<file path="src/rtl/cpu_core_pkg.sv">
// Shared core definitions: M-extension opcode fields and the mul/div unit FSM states.
package cpu_core_pkg;

    localparam logic [6:0] F7_MULDIV = 7'b000_0001;

    localparam logic [2:0] F3_MUL    = 3'b000;
    localparam logic [2:0] F3_MULH   = 3'b001;
    localparam logic [2:0] F3_MULHSU = 3'b010;
    localparam logic [2:0] F3_MULHU  = 3'b011;
    localparam logic [2:0] F3_DIV    = 3'b100;
    localparam logic [2:0] F3_DIVU   = 3'b101;
    localparam logic [2:0] F3_REM    = 3'b110;
    localparam logic [2:0] F3_REMU   = 3'b111;

    typedef enum logic [1:0] {
        MD_IDLE = 2'd0,
        MD_CALC = 2'd1,
        MD_DONE = 2'd2
    } muldiv_state_t;

endpackage

</file>
<file path="src/rtl/cpu_muldiv_signfix.sv">
// Operand sign handling for mul/div: converts operands to magnitudes and reports
// whether the product/quotient and the remainder must be negated afterwards.
module cpu_muldiv_signfix
    import cpu_core_pkg::*;
#(
    parameter int unsigned XLEN = 32
) (
    input  logic [2:0]      funct3,
    input  logic [XLEN-1:0] rs1,
    input  logic [XLEN-1:0] rs2,
    output logic [XLEN-1:0] mag_a,
    output logic [XLEN-1:0] mag_b,
    output logic            neg_res_c,
    output logic            neg_rem_c
);

    logic signed_a;
    logic signed_b;
    logic neg_a;
    logic neg_b;

    // Divides use funct3[0] as the unsigned flag; multiplies decode per opcode.
    always_comb begin
        signed_a  = 1'b0;
        signed_b  = 1'b0;
        if (funct3[2]) begin
            signed_a = ~funct3[0];
            signed_b = ~funct3[0];
        end else begin
            signed_a = (funct3 != F3_MULHU);
            signed_b = ~funct3[1];
        end
        neg_a     = signed_a & rs1[XLEN-1];
        neg_b     = signed_b & rs2[XLEN-1];
        mag_a     = neg_a ? -rs1 : rs1;
        mag_b     = neg_b ? -rs2 : rs2;
        neg_res_c = neg_a ^ neg_b;
        neg_rem_c = neg_a;
    end

endmodule

</file>
<file path="src/rtl/cpu_muldiv_unit.sv">
// Iterative RV32M/RV64M multiply/divide unit, one result bit per cycle.
// Optional MULDIV_FLUSH_EN adds a flush input that abandons the current operation.
module cpu_muldiv_unit
    import cpu_core_pkg::*;
#(
    parameter int unsigned XLEN  = 32,
    parameter int unsigned TAG_W = 5
) (
    input  logic             clk,
    input  logic             rst,
    input  logic             in_valid,
    output logic             in_ready,
    input  logic [2:0]       in_funct3,
    input  logic [XLEN-1:0]  in_rs1,
    input  logic [XLEN-1:0]  in_rs2,
    input  logic [TAG_W-1:0] in_tag,
    output logic             out_valid,
    input  logic             out_ready,
    output logic [XLEN-1:0]  out_result,
    output logic [TAG_W-1:0] out_tag,
    output logic             busy
`ifdef MULDIV_FLUSH_EN
    ,
    input  logic             flush
`endif
);

    localparam int unsigned CNT_W = $clog2(XLEN);

    muldiv_state_t    state_q, state_d;
    logic [CNT_W-1:0] cnt_q, cnt_d;
    logic [XLEN-1:0]  a_q, a_d;
    logic [XLEN-1:0]  b_q, b_d;
    logic [XLEN:0]    hi_q, hi_d;
    logic [2:0]       funct3_q, funct3_d;
    logic [TAG_W-1:0] tag_q, tag_d;
    logic             neg_res_q, neg_res_d;
    logic             neg_rem_q, neg_rem_d;
    logic [XLEN-1:0]  res_q, res_d;
    logic [TAG_W-1:0] otag_q, otag_d;
    logic             in_ready_q, in_ready_d;
    logic             out_valid_q, out_valid_d;
    logic             busy_q, busy_d;

    logic [XLEN-1:0]  mag_a, mag_b;
    logic             neg_res_c, neg_rem_c;

    cpu_muldiv_signfix #(.XLEN(XLEN)) u_signfix (
        .funct3    (in_funct3),
        .rs1       (in_rs1),
        .rs2       (in_rs2),
        .mag_a     (mag_a),
        .mag_b     (mag_b),
        .neg_res_c (neg_res_c),
        .neg_rem_c (neg_rem_c)
    );

    logic [XLEN:0]     mul_sum, rem_sh, diff, hi_nx;
    logic [XLEN-1:0]   a_nx, quot, remv, calc_res, special_res;
    logic [2*XLEN-1:0] prod, prod_s;
    logic              div_zero, div_ovf;

    always_comb begin
        state_d     = state_q;
        cnt_d       = cnt_q;
        a_d         = a_q;
        b_d         = b_q;
        hi_d        = hi_q;
        funct3_d    = funct3_q;
        tag_d       = tag_q;
        neg_res_d   = neg_res_q;
        neg_rem_d   = neg_rem_q;
        res_d       = res_q;
        otag_d      = otag_q;

        // One iteration: shift-add for multiply, restoring step for divide.
        mul_sum = hi_q + (a_q[0] ? {1'b0, b_q} : {(XLEN+1){1'b0}});
        rem_sh  = {hi_q[XLEN-1:0], a_q[XLEN-1]};
        diff    = rem_sh - {1'b0, b_q};
        if (funct3_q[2]) begin
            hi_nx = diff[XLEN] ? rem_sh : diff;
            a_nx  = {a_q[XLEN-2:0], ~diff[XLEN]};
        end else begin
            hi_nx = {1'b0, mul_sum[XLEN:1]};
            a_nx  = {mul_sum[0], a_q[XLEN-1:1]};
        end

        // Sign correction applied on the final iteration.
        prod   = {hi_nx[XLEN-1:0], a_nx};
        prod_s = neg_res_q ? -prod : prod;
        quot   = neg_res_q ? -a_nx : a_nx;
        remv   = neg_rem_q ? -hi_nx[XLEN-1:0] : hi_nx[XLEN-1:0];
        if (funct3_q[2]) begin
            calc_res = funct3_q[1] ? remv : quot;
        end else begin
            calc_res = (funct3_q == F3_MUL) ? prod_s[XLEN-1:0] : prod_s[2*XLEN-1:XLEN];
        end

        div_zero    = in_funct3[2] && (in_rs2 == '0);
        div_ovf     = in_funct3[2] && !in_funct3[0] &&
                      (in_rs1 == {1'b1, {(XLEN-1){1'b0}}}) && (in_rs2 == '1);
        if (div_zero) begin
            special_res = in_funct3[1] ? in_rs1 : '1;
        end else begin
            special_res = in_funct3[1] ? '0 : in_rs1;
        end

        case (state_q)
            MD_IDLE: begin
                if (in_valid) begin
                    funct3_d  = in_funct3;
                    tag_d     = in_tag;
                    neg_res_d = neg_res_c;
                    neg_rem_d = neg_rem_c;
                    if (div_zero || div_ovf) begin
                        res_d   = special_res;
                        otag_d  = in_tag;
                        state_d = MD_DONE;
                    end else begin
                        a_d     = mag_a;
                        b_d     = mag_b;
                        hi_d    = '0;
                        cnt_d   = CNT_W'(XLEN - 1);
                        state_d = MD_CALC;
                    end
                end
            end
            MD_CALC: begin
                hi_d  = hi_nx;
                a_d   = a_nx;
                cnt_d = cnt_q - CNT_W'(1);
                if (cnt_q == '0) begin
                    res_d   = calc_res;
                    otag_d  = tag_q;
                    state_d = MD_DONE;
                end
            end
            MD_DONE: begin
                if (out_ready) begin
                    state_d = MD_IDLE;
                end
            end
            default: state_d = MD_IDLE;
        endcase

`ifdef MULDIV_FLUSH_EN
        if (flush) begin
            state_d = MD_IDLE;
        end
`endif

        in_ready_d  = (state_d == MD_IDLE);
        out_valid_d = (state_d == MD_DONE);
        busy_d      = (state_d != MD_IDLE);
    end

    always_ff @(posedge clk or posedge rst) begin
        if (rst) begin
            state_q     <= MD_IDLE;
            cnt_q       <= '0;
            a_q         <= '0;
            b_q         <= '0;
            hi_q        <= '0;
            funct3_q    <= '0;
            tag_q       <= '0;
            neg_res_q   <= 1'b0;
            neg_rem_q   <= 1'b0;
            res_q       <= '0;
            otag_q      <= '0;
            in_ready_q  <= 1'b1;
            out_valid_q <= 1'b0;
            busy_q      <= 1'b0;
        end else begin
            state_q     <= state_d;
            cnt_q       <= cnt_d;
            a_q         <= a_d;
            b_q         <= b_d;
            hi_q        <= hi_d;
            funct3_q    <= funct3_d;
            tag_q       <= tag_d;
            neg_res_q   <= neg_res_d;
            neg_rem_q   <= neg_rem_d;
            res_q       <= res_d;
            otag_q      <= otag_d;
            in_ready_q  <= in_ready_d;
            out_valid_q <= out_valid_d;
            busy_q      <= busy_d;
        end
    end

    assign in_ready   = in_ready_q;
    assign out_valid  = out_valid_q;
    assign busy       = busy_q;
    assign out_result = res_q;
    assign out_tag    = otag_q;

endmodule

</file>
<file path="config.mk">
export PLATFORM = asap7
export DESIGN_NAME = cpu_muldiv_unit
export DESIGN_NICKNAME = d
export VERILOG_FILES = /design/src/rtl/cpu_core_pkg.sv /design/src/rtl/cpu_muldiv_signfix.sv /design/src/rtl/cpu_muldiv_unit.sv
export SDC_FILE = /design/constraint.sdc
export NUM_CORES = 1
export LEC_CHECK = 0
export ABC_CLOCK_PERIOD_IN_PS = 890
export BUFFER_PORTS_ARGS = -buffer_cell BUFx4_ASAP7_75t_R
export CAP_MARGIN = 20
export CELL_PAD_IN_SITES_DETAIL_PLACEMENT = 1
export CELL_PAD_IN_SITES_GLOBAL_PLACEMENT = 2
export CORE_ASPECT_RATIO = 1.4
export CORE_MARGIN = 1
export CORE_UTILIZATION = 38
export CORNER = TC
export CTS_BUF_LIST = BUFx4_ASAP7_75t_R
export DETAILED_ROUTE_END_ITERATION = 8
export HOLD_SLACK_MARGIN = 10.0
export PLACE_DENSITY_LB_ADDON = 0.1
export SETUP_SLACK_MARGIN = 30.0
export SYNTH_ARGS = -nofsm -noshare
export SYNTH_HDL_FRONTEND = slang
export SYNTH_HIERARCHICAL = 1
export SYNTH_MINIMUM_KEEP_SIZE = 0
export SYNTH_SLANG_ARGS = --single-unit
</file>
<file path="constraint.sdc">
# times in ps, capacitances in fF
create_clock -name clk -period 890 [get_ports clk]
set_clock_uncertainty 5 [all_clocks]
set_input_delay 44.5 -clock clk [delete_from_list [all_inputs] [get_ports clk]]
set_output_delay 44.5 -clock clk [all_outputs]
set_load 2 [all_outputs]
</file>
# Word-level counts from Yosys, hierarchy flattened
# Index checks and enable logic that the tools add are counted.
# classes
addsub	8
n_reduce_logical	17
mux	39
n_bitwise	7
eq_ne	10
# op_table
cell	count
2-to-1 mux 32 bit	17
2-to-1 mux 33 bit	4
negation 32 bit	4
one-hot mux 32 bit (2 select lines)	2
one-hot mux 33 bit (2 select lines)	1
equality test 32 bit, second input constant	2
2-to-1 mux 64 bit	1
negation 64 bit	1
adder 33 x 32 -> 33 bit	1
subtractor 33 x 32 -> 33 bit	1
zero test 32 bit	1
2-to-1 mux 5 bit	5
one-hot mux 5 bit (2 select lines)	2
2-to-1 mux 2 bit	4
!= test 2 bit, second input constant	4
one-hot mux 2 bit (3 select lines)	1
AND reduction 3 bit	2
zero test 5 bit	1
subtractor 5 x 1 -> 5 bit, second input constant	1
equality test 2 bit, second input constant	2
logical AND 1 bit	4
zero test 2 bit	2
NOT 1 bit	4
AND reduction 4 bit	1
10 further kinds	13
# totals
regBits	154
inputBits	76
elab_cells	95
out_inout_bits	40

# Longest topological paths before layout
# Gate-level depths: netlist of the first run.
# depth
depth_word	9
mapped_depth	28

# Hierarchy
# Netlist of the first run, hierarchy kept.
# modules_own_cells
module	n_inst	cells_per_inst	seq_area_each_um2	area_each_um2
cpu_muldiv_unit	1	2353	57.999	284.208
cpu_muldiv_signfix	1	211	0.000	23.867

# Least setup slack after synthesis of the first run
# OpenSTA, ideal clock, no wires.
# synth_timing
path_type	reg-to-reg
start	register a_q[0]
end	register res_q[28], in the netlist out_result[28]
setup_slack_ps	-2.4
t_required_ps	856.8
path_stages_with_launch	28
arrival_time_ps	859.2
path_cell_list	DFFASRHQNx1 -> BUFx3 -> BUFx3 -> BUFx3 -> BUFx2 -> BUFx3 -> BUFx2 -> BUFx2 -> OR2x2 -> FAx1 -> INVx1 -> OA21x2 -> OR3x1 -> AO33x2 -> OA21x2 -> XNOR2x2 -> AO221x1 -> AO31x2 -> AND4x2 -> AND3x1 -> BUFx6f -> AND3x2 -> BUFx6f -> AND3x1 -> AO21x1 -> XNOR2x2 -> AO221x1 -> AOI22x1
# synth_via
elab_chain_len	9
elab_cells_between_ends	15
cone_classes	4 x add/sub; 11 x mux
# synth_lines
element	line	rtl
start, declared	cpu_muldiv_unit.sv:32	logic [XLEN-1:0] a_q, a_d;
start signal, assigned	cpu_muldiv_unit.sv:161	a_q <= '0;
start signal, assigned	cpu_muldiv_unit.sv:176	a_q <= a_d;
2-to-1 mux 32 bit	cpu_muldiv_unit.sv:77	mul_sum = hi_q + (a_q[0] ? {1'b0, b_q} : {(XLEN+1){1'b0}});
adder 33 x 32 -> 33 bit	cpu_muldiv_unit.sv:77	
2-to-1 mux 32 bit / 2-to-1 mux 33 bit (equally long branches)	cpu_muldiv_unit.sv:80	if (funct3_q[2]) begin
negation 64 bit / negation 32 bit (equally long branches)	cpu_muldiv_unit.sv:90, cpu_muldiv_unit.sv:92	
2-to-1 mux 64 bit / 2-to-1 mux 32 bit (equally long branches)	cpu_muldiv_unit.sv:90, cpu_muldiv_unit.sv:92	
2-to-1 mux 32 bit (on tied branches)	cpu_muldiv_unit.sv:96, cpu_muldiv_unit.sv:94	
2-to-1 mux 32 bit *	cpu_muldiv_unit.sv:93	if (funct3_q[2]) begin
2-to-1 mux 32 bit *	cpu_muldiv_unit.sv:132	if (cnt_q == '0) begin
one-hot mux 32 bit (2 select lines) *	cpu_muldiv_unit.sv:108	case (state_q)
end signal, assigned	cpu_muldiv_unit.sv:183	res_q <= res_d;
end, declared	cpu_muldiv_unit.sv:39	logic [XLEN-1:0] res_q, res_d;
# Every way passes the cells marked *; elsewhere a longest branch is shown, timed or not. The select of a mux whose other input is x is not followed.
# A chain may end at the register's enable or synchronous reset.

# Worst setup path in the final report of the first run
# layout_timing
start	register b_q[0]
end	register res_q[20], in the netlist out_result[20]
# layout_via
elab_chain_len	9
elab_cells_between_ends	18
cone_classes	5 x add/sub; 12 x mux; 1 x bitwise
# layout_lines
element	line	rtl
start, declared	cpu_muldiv_unit.sv:33	logic [XLEN-1:0] b_q, b_d;
start signal, assigned	cpu_muldiv_unit.sv:162	b_q <= '0;
start signal, assigned	cpu_muldiv_unit.sv:177	b_q <= b_d;
2-to-1 mux 32 bit / subtractor 33 x 32 -> 33 bit (equally long branches)	cpu_muldiv_unit.sv:77, cpu_muldiv_unit.sv:79	
adder 33 x 32 -> 33 bit (tied with other cells)	cpu_muldiv_unit.sv:77	
2-to-1 mux 32 bit / 2-to-1 mux 33 bit (equally long branches)	cpu_muldiv_unit.sv:80	
negation 64 bit (tied with other cells)	cpu_muldiv_unit.sv:90	prod_s = neg_res_q ? -prod : prod;
2-to-1 mux 64 bit (tied with other cells)	cpu_muldiv_unit.sv:90	
2-to-1 mux 32 bit (on tied branches)	cpu_muldiv_unit.sv:96, cpu_muldiv_unit.sv:94	
2-to-1 mux 32 bit *	cpu_muldiv_unit.sv:93	
2-to-1 mux 32 bit *	cpu_muldiv_unit.sv:132	
one-hot mux 32 bit (2 select lines) *	cpu_muldiv_unit.sv:108	
# Marks and branches as above.

==> key figures, run 1 <==
Routing
  • DRC viols: 0
  • WL/cell: 3.78 um
  • Antenna Nets Post-Route: 0
  • Total number of vias: 26711
  • M4 routed WL: 655 um
  • M3 WL: 6290 um
  • Drt pass-1 iters: 6
  • DR top layer: M5
  • DRT M2 WL: 4050 um
  • Wirelength, routed: 11500 um
  • Vias per Instance: 8.81
  • DRT iter0 DRCs: 658

Global route
  • Total Routing Usage GR: 14.5%
  • Largest net degree at the start of global routing: 106
  • Number of global-route vias before repair: 23935
  • Total grt overflow: 0
  • Global-route wire length before repair: 16000 um

Setup path
  • Endpoint type of the worst setup path: register
  • WP buf/inv: 1
  • Crit path launch type: register
  • Crit path required time: 957 ps
  • Crit Path Category: register to register
  • Critical Path AT: 900 ps
  • RR Startpoint: b_q[0]
  • CP cell instances: INVx1, AND2x2, FAx1, MAJx2, OA21x2, OA21x2, AOI211x1, OA21x2, XNOR2x2, AND3x1, OA211x2, AND3x1, AND3x2, AO31x2, XNOR2x2, AO221x1, OA211x2, AOI22x1
  • Slowest CP cell: DFFASRHQNx1
  • Worst Path Max Fanout: 17
  • Largest stage delay on the critical path: 87 ps
  • Largest delay share family, worst path: compound AO/OA/AOI/OAI gates
  • Critical path origin: b_q[0]
  • Most used cell, CP: OA21x2

STA
  • Worst Tran Pin Value: 318 ps
  • Fin crit period: 833 ps
  • Final period util: 93.6%
  • RSZ-0062 raised after global routing: false
  • # setup viols final: 0
  • F_max: 1200 MHz
  • Slew Viols, Final: 0
  • Hold Vio Cnt, Final: 0
  • Setup TNS: 0 ps
  • Max transition margin: 0.501%

Synth
  • Avg Inst Size Synth: 0.120 um2
  • Ys Warns: 33
  • Synth Instances: 2564
  • Area contributors post-synth: DFFASRHQNx1, XNOR2x2, AO21x1
  • Seq/Total Area, Yosys: 18.8%
  • Cell Area, Synth: 308 um2
  • Synth unique cells: 52
  • Synth Register Bits: 153
  • Area share of the largest cell type after synthesis: 18.8%
  • Largest area contributor in the netlist: DFFASRHQNx1
  • Main synth FF type: DFFASRHQNx1
  • Ys async rst share: 100%

Clocking
  • CTS clk-pin slew, worst paths: 33 ps
  • Clock sinks: 153
  • H-tree depth: 4
  • CTS Buf Count: 17
  • Root buffer cell: BUFx4
  • Clock Tree Buf Depth: 2
  • CTS tree: built
  • Clock Latency Late Sink: 94 ps

Die
  • Rows: 124
  • Die ar.: 930 um2
  • Die W: 26.1 um
  • Core area: 805 um2
  • Top Ports: 116
  • Starting density of the core: 38.3%
  • Die H: 35.7 um

Placement
  • Placer Congestion: 0.628
  • # port buffers: 115
  • DP HPWL: 8930 um

Worst hold path
  • Hold crit path type: primary input to register
  • Hold_sp: in_rs1[23]

Layout
  • N_diodes: 0
  • Syn-to-layout area delta: 7.91%
  • Nets: 2849
  • Share of layout cells above drive strength 1: 40.9%

Outcome
  • Status: complete, no violations

Run
  • MaxCap Viol Count: 0
## kinds of logic after synthesis
kind of cell | after synthesis | synth area share (%)
simple gates | 921 | 27.9
compound gates | 729 | 27.8
buf+inv | 424 | 8.55
xor+xnor | 269 | 14.1
flops | 153 | 18.8
fa+ha+maj | 67 | 2.90
other cells | 1 | 0.0142
## path summary, 6_finish.rpt
| check | endpoint | slack, ps | cells after the start |
|---|---|---|---|
| max | out_result[20] | 57 | 18 |
| min | out_result[23] | 21 | 5 |
| max reg2reg | out_result[20] | 57 | 18 |
| min reg2reg | out_result[30] | 51 | 1 |
| max in group asynchronous | in_ready | 681 | 6 |
| min in group asynchronous | a_q[31] | 27 | 6 |
## synth_stat cells (all sizes together) (65+ instances only)
library cell,count
MAJ,65
BUF,205
AND2,162
XOR2,65
OR3,169
NAND2,126
DFFASRHQN,153
OR2,72
INV,219
OA21,149
AO21,208
AND3,123
XNOR2,204
NOR2,81
OR4,81
OA211,66
## metrics by stage
step	utilization, %	cells	hold slack [ps]	setup WS [ps]	cell area (um2)
6_report	41.3	3032	20.9	56.9	332
3_5_place_dp	40.1	2936	52.8	54.7	323
5_1_grt	41.3	3032	10.1	35.4	332
4_1_cts	41.1	3012	10.0	45.0	331
2_1_floorplan	-	2716	49.8	32.5	315
3_3_place_gp	40.1	2936	53.2	67.7	323
## layout make-up
type / count / area, um2
sequential: 153 / 58.0
clock inverter: 15 / 3.02
clock buffer: 17 / 1.74
tie: 153 / 6.69
multi-input combinational: 1987 / 224
inverter: 219 / 9.75
tap: 248 / 7.23
fill: 5194 / 472
timing repair buffer: 240 / 22.1
## what timing repair did
item | CTS | global route
setup buffers | 0 | 6
resized for setup | 0 | 0
endpoints found under the setup margin | 0 | 7
endpoints found under the hold margin | 62 | 17
hold buffers | 44 | 13
## tightest hold or removal path, cell delays in order
cell,delay [ps]
BUFx4,25
MAJx2,32
AND3x1,19
AOI21x1,9
NAND2x1,8
## routing by layer
metal	up-vias	GRT usage (%)
M2	15705	29.5
M3	1381	33.2
M1	9432	-
M5	0	4.21
M4	193	2.78
M6	0	0
M7	-	0
## layout by cell type (no fill, tap or decap), types with 32 or more instances in the layout
| cell | count |
|---|---|
| OA21x2 | 149 |
| AND3x1 | 121 |
| OR4x1 | 78 |
| OR3x1 | 167 |
| NOR2x1 | 81 |
| OR2x2 | 69 |
| AO221x1 | 40 |
| XNOR2x2 | 194 |
| OAI22x1 | 34 |
| BUFx3 | 64 |
| TIEHIx1 | 153 |
| AND2x2 | 159 |
| INVx1 | 210 |
| MAJx2 | 65 |
| AOI21x1 | 57 |
| AO21x1 | 207 |
| XOR2x2 | 65 |
| OA222x2 | 32 |
| AND4x1 | 46 |
| NAND2x1 | 126 |
| DFFASRHQNx1 | 153 |
| OA211x2 | 66 |
| BUFx4 | 132 |
| BUFx2 | 57 |
## flip-flops by register name (all words and copies together) (netlist names), 3 cells and up
signal and flops:
out_tag 5, a_q 32, tag_q 5, hi_q 33, cnt_q 5, out_result 32, b_q 32, funct3_q 3
Power of run 1 is not shown: default switching activity piles up to over one toggle a cycle in this logic, so the estimate is an artifact.
==> run 2: changes to the inputs <==
--- a/config.mk
+++ b/config.mk
@@ -5,14 +5,14 @@
 export SDC_FILE = /design/constraint.sdc
 export NUM_CORES = 1
 export LEC_CHECK = 0
-export ABC_CLOCK_PERIOD_IN_PS = 890
+export ABC_CLOCK_PERIOD_IN_PS = 980
 export BUFFER_PORTS_ARGS = -buffer_cell BUFx4_ASAP7_75t_R
 export CAP_MARGIN = 20
 export CELL_PAD_IN_SITES_DETAIL_PLACEMENT = 1
 export CELL_PAD_IN_SITES_GLOBAL_PLACEMENT = 2
 export CORE_ASPECT_RATIO = 1.4
 export CORE_MARGIN = 1
-export CORE_UTILIZATION = 38
+export CORE_UTILIZATION = 45
 export CORNER = TC
 export CTS_BUF_LIST = BUFx4_ASAP7_75t_R
 export DETAILED_ROUTE_END_ITERATION = 8
==> constraint.sdc (replaced) <==
# times in ps, capacitances in fF
create_clock -name clk -period 980 [get_ports clk]
set_clock_uncertainty 5 [all_clocks]
set_input_delay 49 -clock clk [delete_from_list [all_inputs] [get_ports clk]]
set_output_delay 49 -clock clk [all_outputs]
set_load 2 [all_outputs]
==> run 2 against run 1 <==
Against the previous run: via count up 0.60%; clock-buffer cell count unchanged; cell count down 2.6%; flip-flop and latch count unchanged; critical path depth unchanged; highest routed layer is now M7; maximum frequency down 5.8%; register-to-register slack better by 39 ps; sequential share of layout area up 0.30 points; setup slack better by 39 ps.
==> key figures, run 2 (synthesized netlist as in run 1, its figures left out) <==
STA
  • Max transition margin: 18.0%
  • Worst Tran Pin Value: 262 ps
  • # setup viols final: 0
  • RSZ-0062 raised after global routing: false
  • Final period util: 90.3%
  • Hold Vio Cnt, Final: 0
  • Slew Viols, Final: 0
  • F_max: 1130 MHz
  • Fin crit period: 885 ps
  • Setup TNS: 0 ps

Clocking
  • Root buffer cell: BUFx4
  • Clock Tree Buf Depth: 2
  • H-tree depth: 4
  • CTS Buf Count: 17
  • Cts repair resizes: 0
  • Clock Latency Late Sink: 92 ps
  • Clock sinks: 153
  • CTS tree: built
  • CTS clk-pin slew, worst paths: 33 ps

Routing
  • WL/cell: 3.70 um
  • Wirelength, routed: 10900 um
  • DRT iter0 DRCs: 716
  • Drt pass-1 iters: 4
  • Vias per Instance: 9.10
  • DRC viols: 0
  • Antenna Nets Post-Route: 0
  • Total number of vias: 26871

Placement
  • DP HPWL: 8290 um
  • Placer Congestion: 0.608
  • DP Area: 320 um2
  • # port buffers: 115

Die
  • Starting density of the core: 45.3%
  • Rows: 114
  • Die H: 33.0 um
  • Core area: 680 um2
  • Top Ports: 116
  • Die ar.: 795 um2
  • Die W: 24.1 um

Global route
  • Number of global-route vias before repair: 23811
  • Largest net degree at the start of global routing: 106
  • Total grt overflow: 0
  • Global-route wire length before repair: 15500 um
  • Total Routing Usage GR: 16.2%

Layout
  • Layout filler cell count: 4757
  • Design area: 327 um2
  • Area of the multi-input gates: 224 um2
  • Share of layout cells above drive strength 1: 39.7%
  • Most frequent cells in the layout: INVx1, AO21x1, XNOR2x2
  • N_diodes: 0
  • Largest Register: hi_q
  • Nets: 2789
  • Commonest non-fill, non-tap cell in the layout: INVx1
  • Syn-to-layout area delta: 6.09%
  • Sequential Area: 58.0 um2
  • Largest register FFs: 33

Outcome
  • Status: complete, no violations

Setup path
  • WP buf/inv: 1
  • Slowest CP cell: OAI21x1
  • CP cell instances: INVx1, AND2x2, FAx1, MAJx2, OA21x2, OA21x2, AOI211x1, OAI21x1, AOI221x1, NAND3x1, OA211x2, AND3x1, AND3x2, AND3x1, AO21x1, XNOR2x2, AO221x1, AOI22x1
  • Crit path launch type: register
  • Crit path required time: 1045 ps
  • Worst Path Max Fanout: 19
  • Largest delay share family, worst path: compound AO/OA/AOI/OAI gates
  • Endpoint type of the worst setup path: register
  • Largest stage delay on the critical path: 103 ps
  • Critical Path AT: 950 ps
  • Crit Path Category: register to register

Worst hold path
  • Hold crit path type: primary input to register

Run
  • MaxCap Viol Count: 0
## run 2: cell count changes in the layout (fill, tap and decap cells not counted)
cell / previous run / this run
BUFx10: 1 / 0
INVx6: 2 / 4
BUFx2: 57 / 34
CKINVDCx5p33: 1 / 2
INVx3: 3 / 0
BUFx6f: 3 / 4
INVx4: 1 / 3
CKINVDCx8: 1 / 0
BUFx3: 64 / 28
INVx2: 7 / 8
XNOR2x1: 11 / 10
INVx5: 3 / 1
## run 2: final cells by class
class,count,share of cell area [%]
clock buffer,17,0.531
clock inverter,15,0.941
inverter,219,2.98
multi-input combinational,1986,68.4
sequential,153,17.7
tap,228,2.03
tie,153,2.05
timing repair buffer,181,5.28
## run 2: final timing paths
| kind | startpoint | end | slack [ps] | cells after the start |
|---|---|---|---|---|
| max in group asynchronous | rst | hi_q[12] | 712 | 7 |
| max | b_q[0] | out_result[28] | 95 | 18 |
| min reg2reg | out_result[14] | out_result[14] | 53 | 1 |
| min in group asynchronous | rst | b_q[3] | 22 | 5 |
| min | in_rs2[28] | b_q[28] | 18 | 4 |
| max reg2reg | b_q[0] | out_result[28] | 95 | 18 |
## run 2: layer usage
layer | routed length, um | vias to the layer above | track usage (%)
M3 | 6050 | 1684 | 37.7
M7 | 7 | - | 0.0910
M6 | 2 | 3 | 0
M1 | - | 9312 | -
M5 | 389 | 3 | 4.13
M2 | 3580 | 15712 | 32.8
M4 | 878 | 157 | 3.12
## run 2: timing repair
item | CTS | global route
setup buffers | 0 | 0
endpoints found under the setup margin | 0 | 0
hold buffers | 34 | 0
endpoints found under the hold margin | 54 | 0
## run 2: stage by stage
stage                     util [%]  hold WS, ps  worst slack [ps]  cells
after floorplan                  -         50.2              87.6   2716
after global placement        47.0         53.6               123   2886
after detailed placement      47.0         53.7               111   2886
after CTS                     48.1         10.7               103   2952
after global routing          48.1         10.0              64.2   2952
final                         48.1         17.9              95.5   2952
## run 2: worst reg2reg max path: stages, from the launching register on
cell and delay (ps):
DFFASRHQNx1 85, INVx1 27, AND2x2 30, FAx1 38
MAJx2 35, OA21x2 22, OA21x2 28, AOI211x1 70
OAI21x1 104, AOI221x1 42, NAND3x1 50, OA211x2 52
AND3x1 63, AND3x2 64, AND3x1 44, AO21x1 24
XNOR2x2 35, AO221x1 32, AOI22x1 15
Power of run 2 is left out for the same reason.
==> run 3: changes to the inputs <==
--- a/config.mk
+++ b/config.mk
@@ -5,14 +5,14 @@
 export SDC_FILE = /design/constraint.sdc
 export NUM_CORES = 1
 export LEC_CHECK = 0
-export ABC_CLOCK_PERIOD_IN_PS = 980
+export ABC_CLOCK_PERIOD_IN_PS = 730
 export BUFFER_PORTS_ARGS = -buffer_cell BUFx4_ASAP7_75t_R
 export CAP_MARGIN = 20
 export CELL_PAD_IN_SITES_DETAIL_PLACEMENT = 1
 export CELL_PAD_IN_SITES_GLOBAL_PLACEMENT = 2
 export CORE_ASPECT_RATIO = 1.4
 export CORE_MARGIN = 1
-export CORE_UTILIZATION = 45
+export CORE_UTILIZATION = 38
 export CORNER = TC
 export CTS_BUF_LIST = BUFx4_ASAP7_75t_R
 export DETAILED_ROUTE_END_ITERATION = 8
==> constraint.sdc (replaced) <==
# times in ps, capacitances in fF
create_clock -name clk -period 730 [get_ports clk]
set_clock_uncertainty 5 [all_clocks]
set_input_delay 36.5 -clock clk [delete_from_list [all_inputs] [get_ports clk]]
set_output_delay 36.5 -clock clk [all_outputs]
set_load 2 [all_outputs]
==> run 3 against run 2 <==
Against the previous run: core utilization decreased by 4.9 points; sequential share of layout area down 1.1 points; critical path depth up 2; global-route usage fell by 1.3 points; cell count grew 8.3%; flip-flop and latch count unchanged; setup slack got worse by 66 ps; via count grew 2.7%; register-to-register slack lost 66 ps; critical endpoint is now out_result[18]; highest routed layer is now M5.
==> key figures, run 3 (synthesized netlist as in run 1, its figures left out) <==
Setup path
  • Crit Path Category: register to register
  • Largest delay share family, worst path: compound AO/OA/AOI/OAI gates
  • Critical path origin: b_q[0]
  • WP buf/inv: 3
  • CP cell instances: BUFx6f, OR3x1, FAx1, INVx1, OA21x2, OR3x1, AO33x2, OA21x2, XNOR2x2, AO221x1, AO31x2, BUFx6f, AND3x4, AND2x4, AND4x2, NOR3x1, OR3x1, OA211x2, AO221x1, AOI221x1
  • Largest stage delay on the critical path: 69 ps
  • Crit path required time: 797 ps
  • Critical Path AT: 767 ps
  • Endpoint type of the worst setup path: register
  • Worst Path Max Fanout: 5
  • Slowest CP cell: DFFASRHQNx1
  • RR Startpoint: b_q[0]
  • Most used cell, CP: OR3x1
  • Crit path launch type: register

Routing
  • Wirelength, routed: 11800 um
  • DRC viols: 0
  • Vias per Instance: 8.63
  • DRT iter0 DRCs: 603
  • Total number of vias: 27601
  • Antenna Nets Post-Route: 0
  • Drt pass-1 iters: 4
  • WL/cell: 3.68 um

Clocking
  • CTS Buf Count: 17
  • Clock sinks: 153
  • Clock Latency Late Sink: 92 ps
  • CTS clk-pin slew, worst paths: 28 ps
  • Root buffer cell: BUFx4
  • Clock Tree Buf Depth: 2
  • CTS tree: built
  • H-tree depth: 4

Placement
  • Placer Congestion: 0.644
  • DP HPWL: 9140 um
  • Placed cell count: 3032
  • DP Area: 332 um2
  • # port buffers: 115

Layout
  • Share of layout cells above drive strength 1: 45.0%
  • Nets: 3015
  • N_diodes: 0
  • Non-Filler Instances: 3198
  • Most frequent cells in the layout: INVx1, AO21x1, XNOR2x2
  • Syn-to-layout area delta: 12.9%
  • Design area: 348 um2
  • Largest register FFs: 33
  • Commonest non-fill, non-tap cell in the layout: INVx1
  • Largest Register: hi_q

STA
  • Final period util: 95.9%
  • Hold Vio Cnt, Final: 0
  • Fin crit period: 700 ps
  • Setup TNS: 0 ps
  • Worst Tran Pin Value: 286 ps
  • # setup viols final: 0
  • RSZ-0062 raised after global routing: true
  • Slew Viols, Final: 0
  • Max transition margin: 10.7%
  • F_max: 1430 MHz

Worst hold path
  • Hold_sp: in_rs2[1]
  • Hold crit path type: primary input to register

Global route
  • GRT M3 Usage: 34.6%
  • Global-route wire length before repair: 16400 um
  • Routing usage on M4: 2.83%
  • Total Routing Usage GR: 14.8%
  • Largest net degree at the start of global routing: 106
  • Total grt overflow: 0
  • GR peak layer: M3
  • M2 usage: 29.9%
  • Number of global-route vias before repair: 24669

Die
  • Die ar.: 930 um2
  • Rows: 124
  • Top Ports: 116
  • Die W: 26.1 um
  • Starting density of the core: 38.3%
  • Core area: 805 um2
  • Die H: 35.7 um

Run
  • MaxCap Viol Count: 0

Outcome
  • Status: complete, no violations
[run 3: final cells by class]
| type | instances | area, um2 |
|---|---|---|
| inverter | 219 | 9.75 |
| sequential | 153 | 58.0 |
| tap | 248 | 7.23 |
| clock buffer | 17 | 1.74 |
| fill | 5360 | 457 |
| clock inverter | 15 | 1.69 |
| timing repair buffer | 405 | 37.2 |
| tie | 153 | 6.69 |
| multi-input combinational | 1988 | 225 |
[run 3: path summary, 6_finish.rpt]
check                                  to  slack [ps]  cells past startpoint
max                        out_result[18]          30                     20
min                                b_q[1]          25                      4
max reg2reg                out_result[18]          30                     20
min reg2reg                out_result[26]          52                      1
max in group asynchronous        in_ready         578                      6
min in group asynchronous          a_q[6]          26                      6
[run 3: repair_timing]
action | in CTS | in global routing
setup endpoints to repair | 20 | 18
gates cloned | 1 | 3
setup buffers | 12 | 30
gates resized for setup | 14 | 22
pin swaps | 9 | 22
hold buffers | 85 | 3
hold endpoints to repair | 93 | 3
[run 3: per-stage QoR]
step                setup slack [ps]  hold slack [ps]  util [%]
floorplan                      -63.5             41.8         -
global placement                5.05             53.0      41.3
detailed placement              2.63             52.6      41.3
CTS                             28.5             10.2      42.7
global route                    10.2             10.7      43.2
finish                          29.9             24.7      43.2
[run 3: per-layer routing]
metal,vias up,routed length [um]
M7,-,0
M1,9763,-
M5,0,404
M3,1464,6550
M6,0,0
M2,16220,4060
M4,154,751
[run 3: tightest hold or removal path, stage by stage]
cell and delay [ps]:
BUFx4 28, XNOR2x2 29, OR3x1 26, OA21x2 17
Power of run 3 is left out for the same reason.
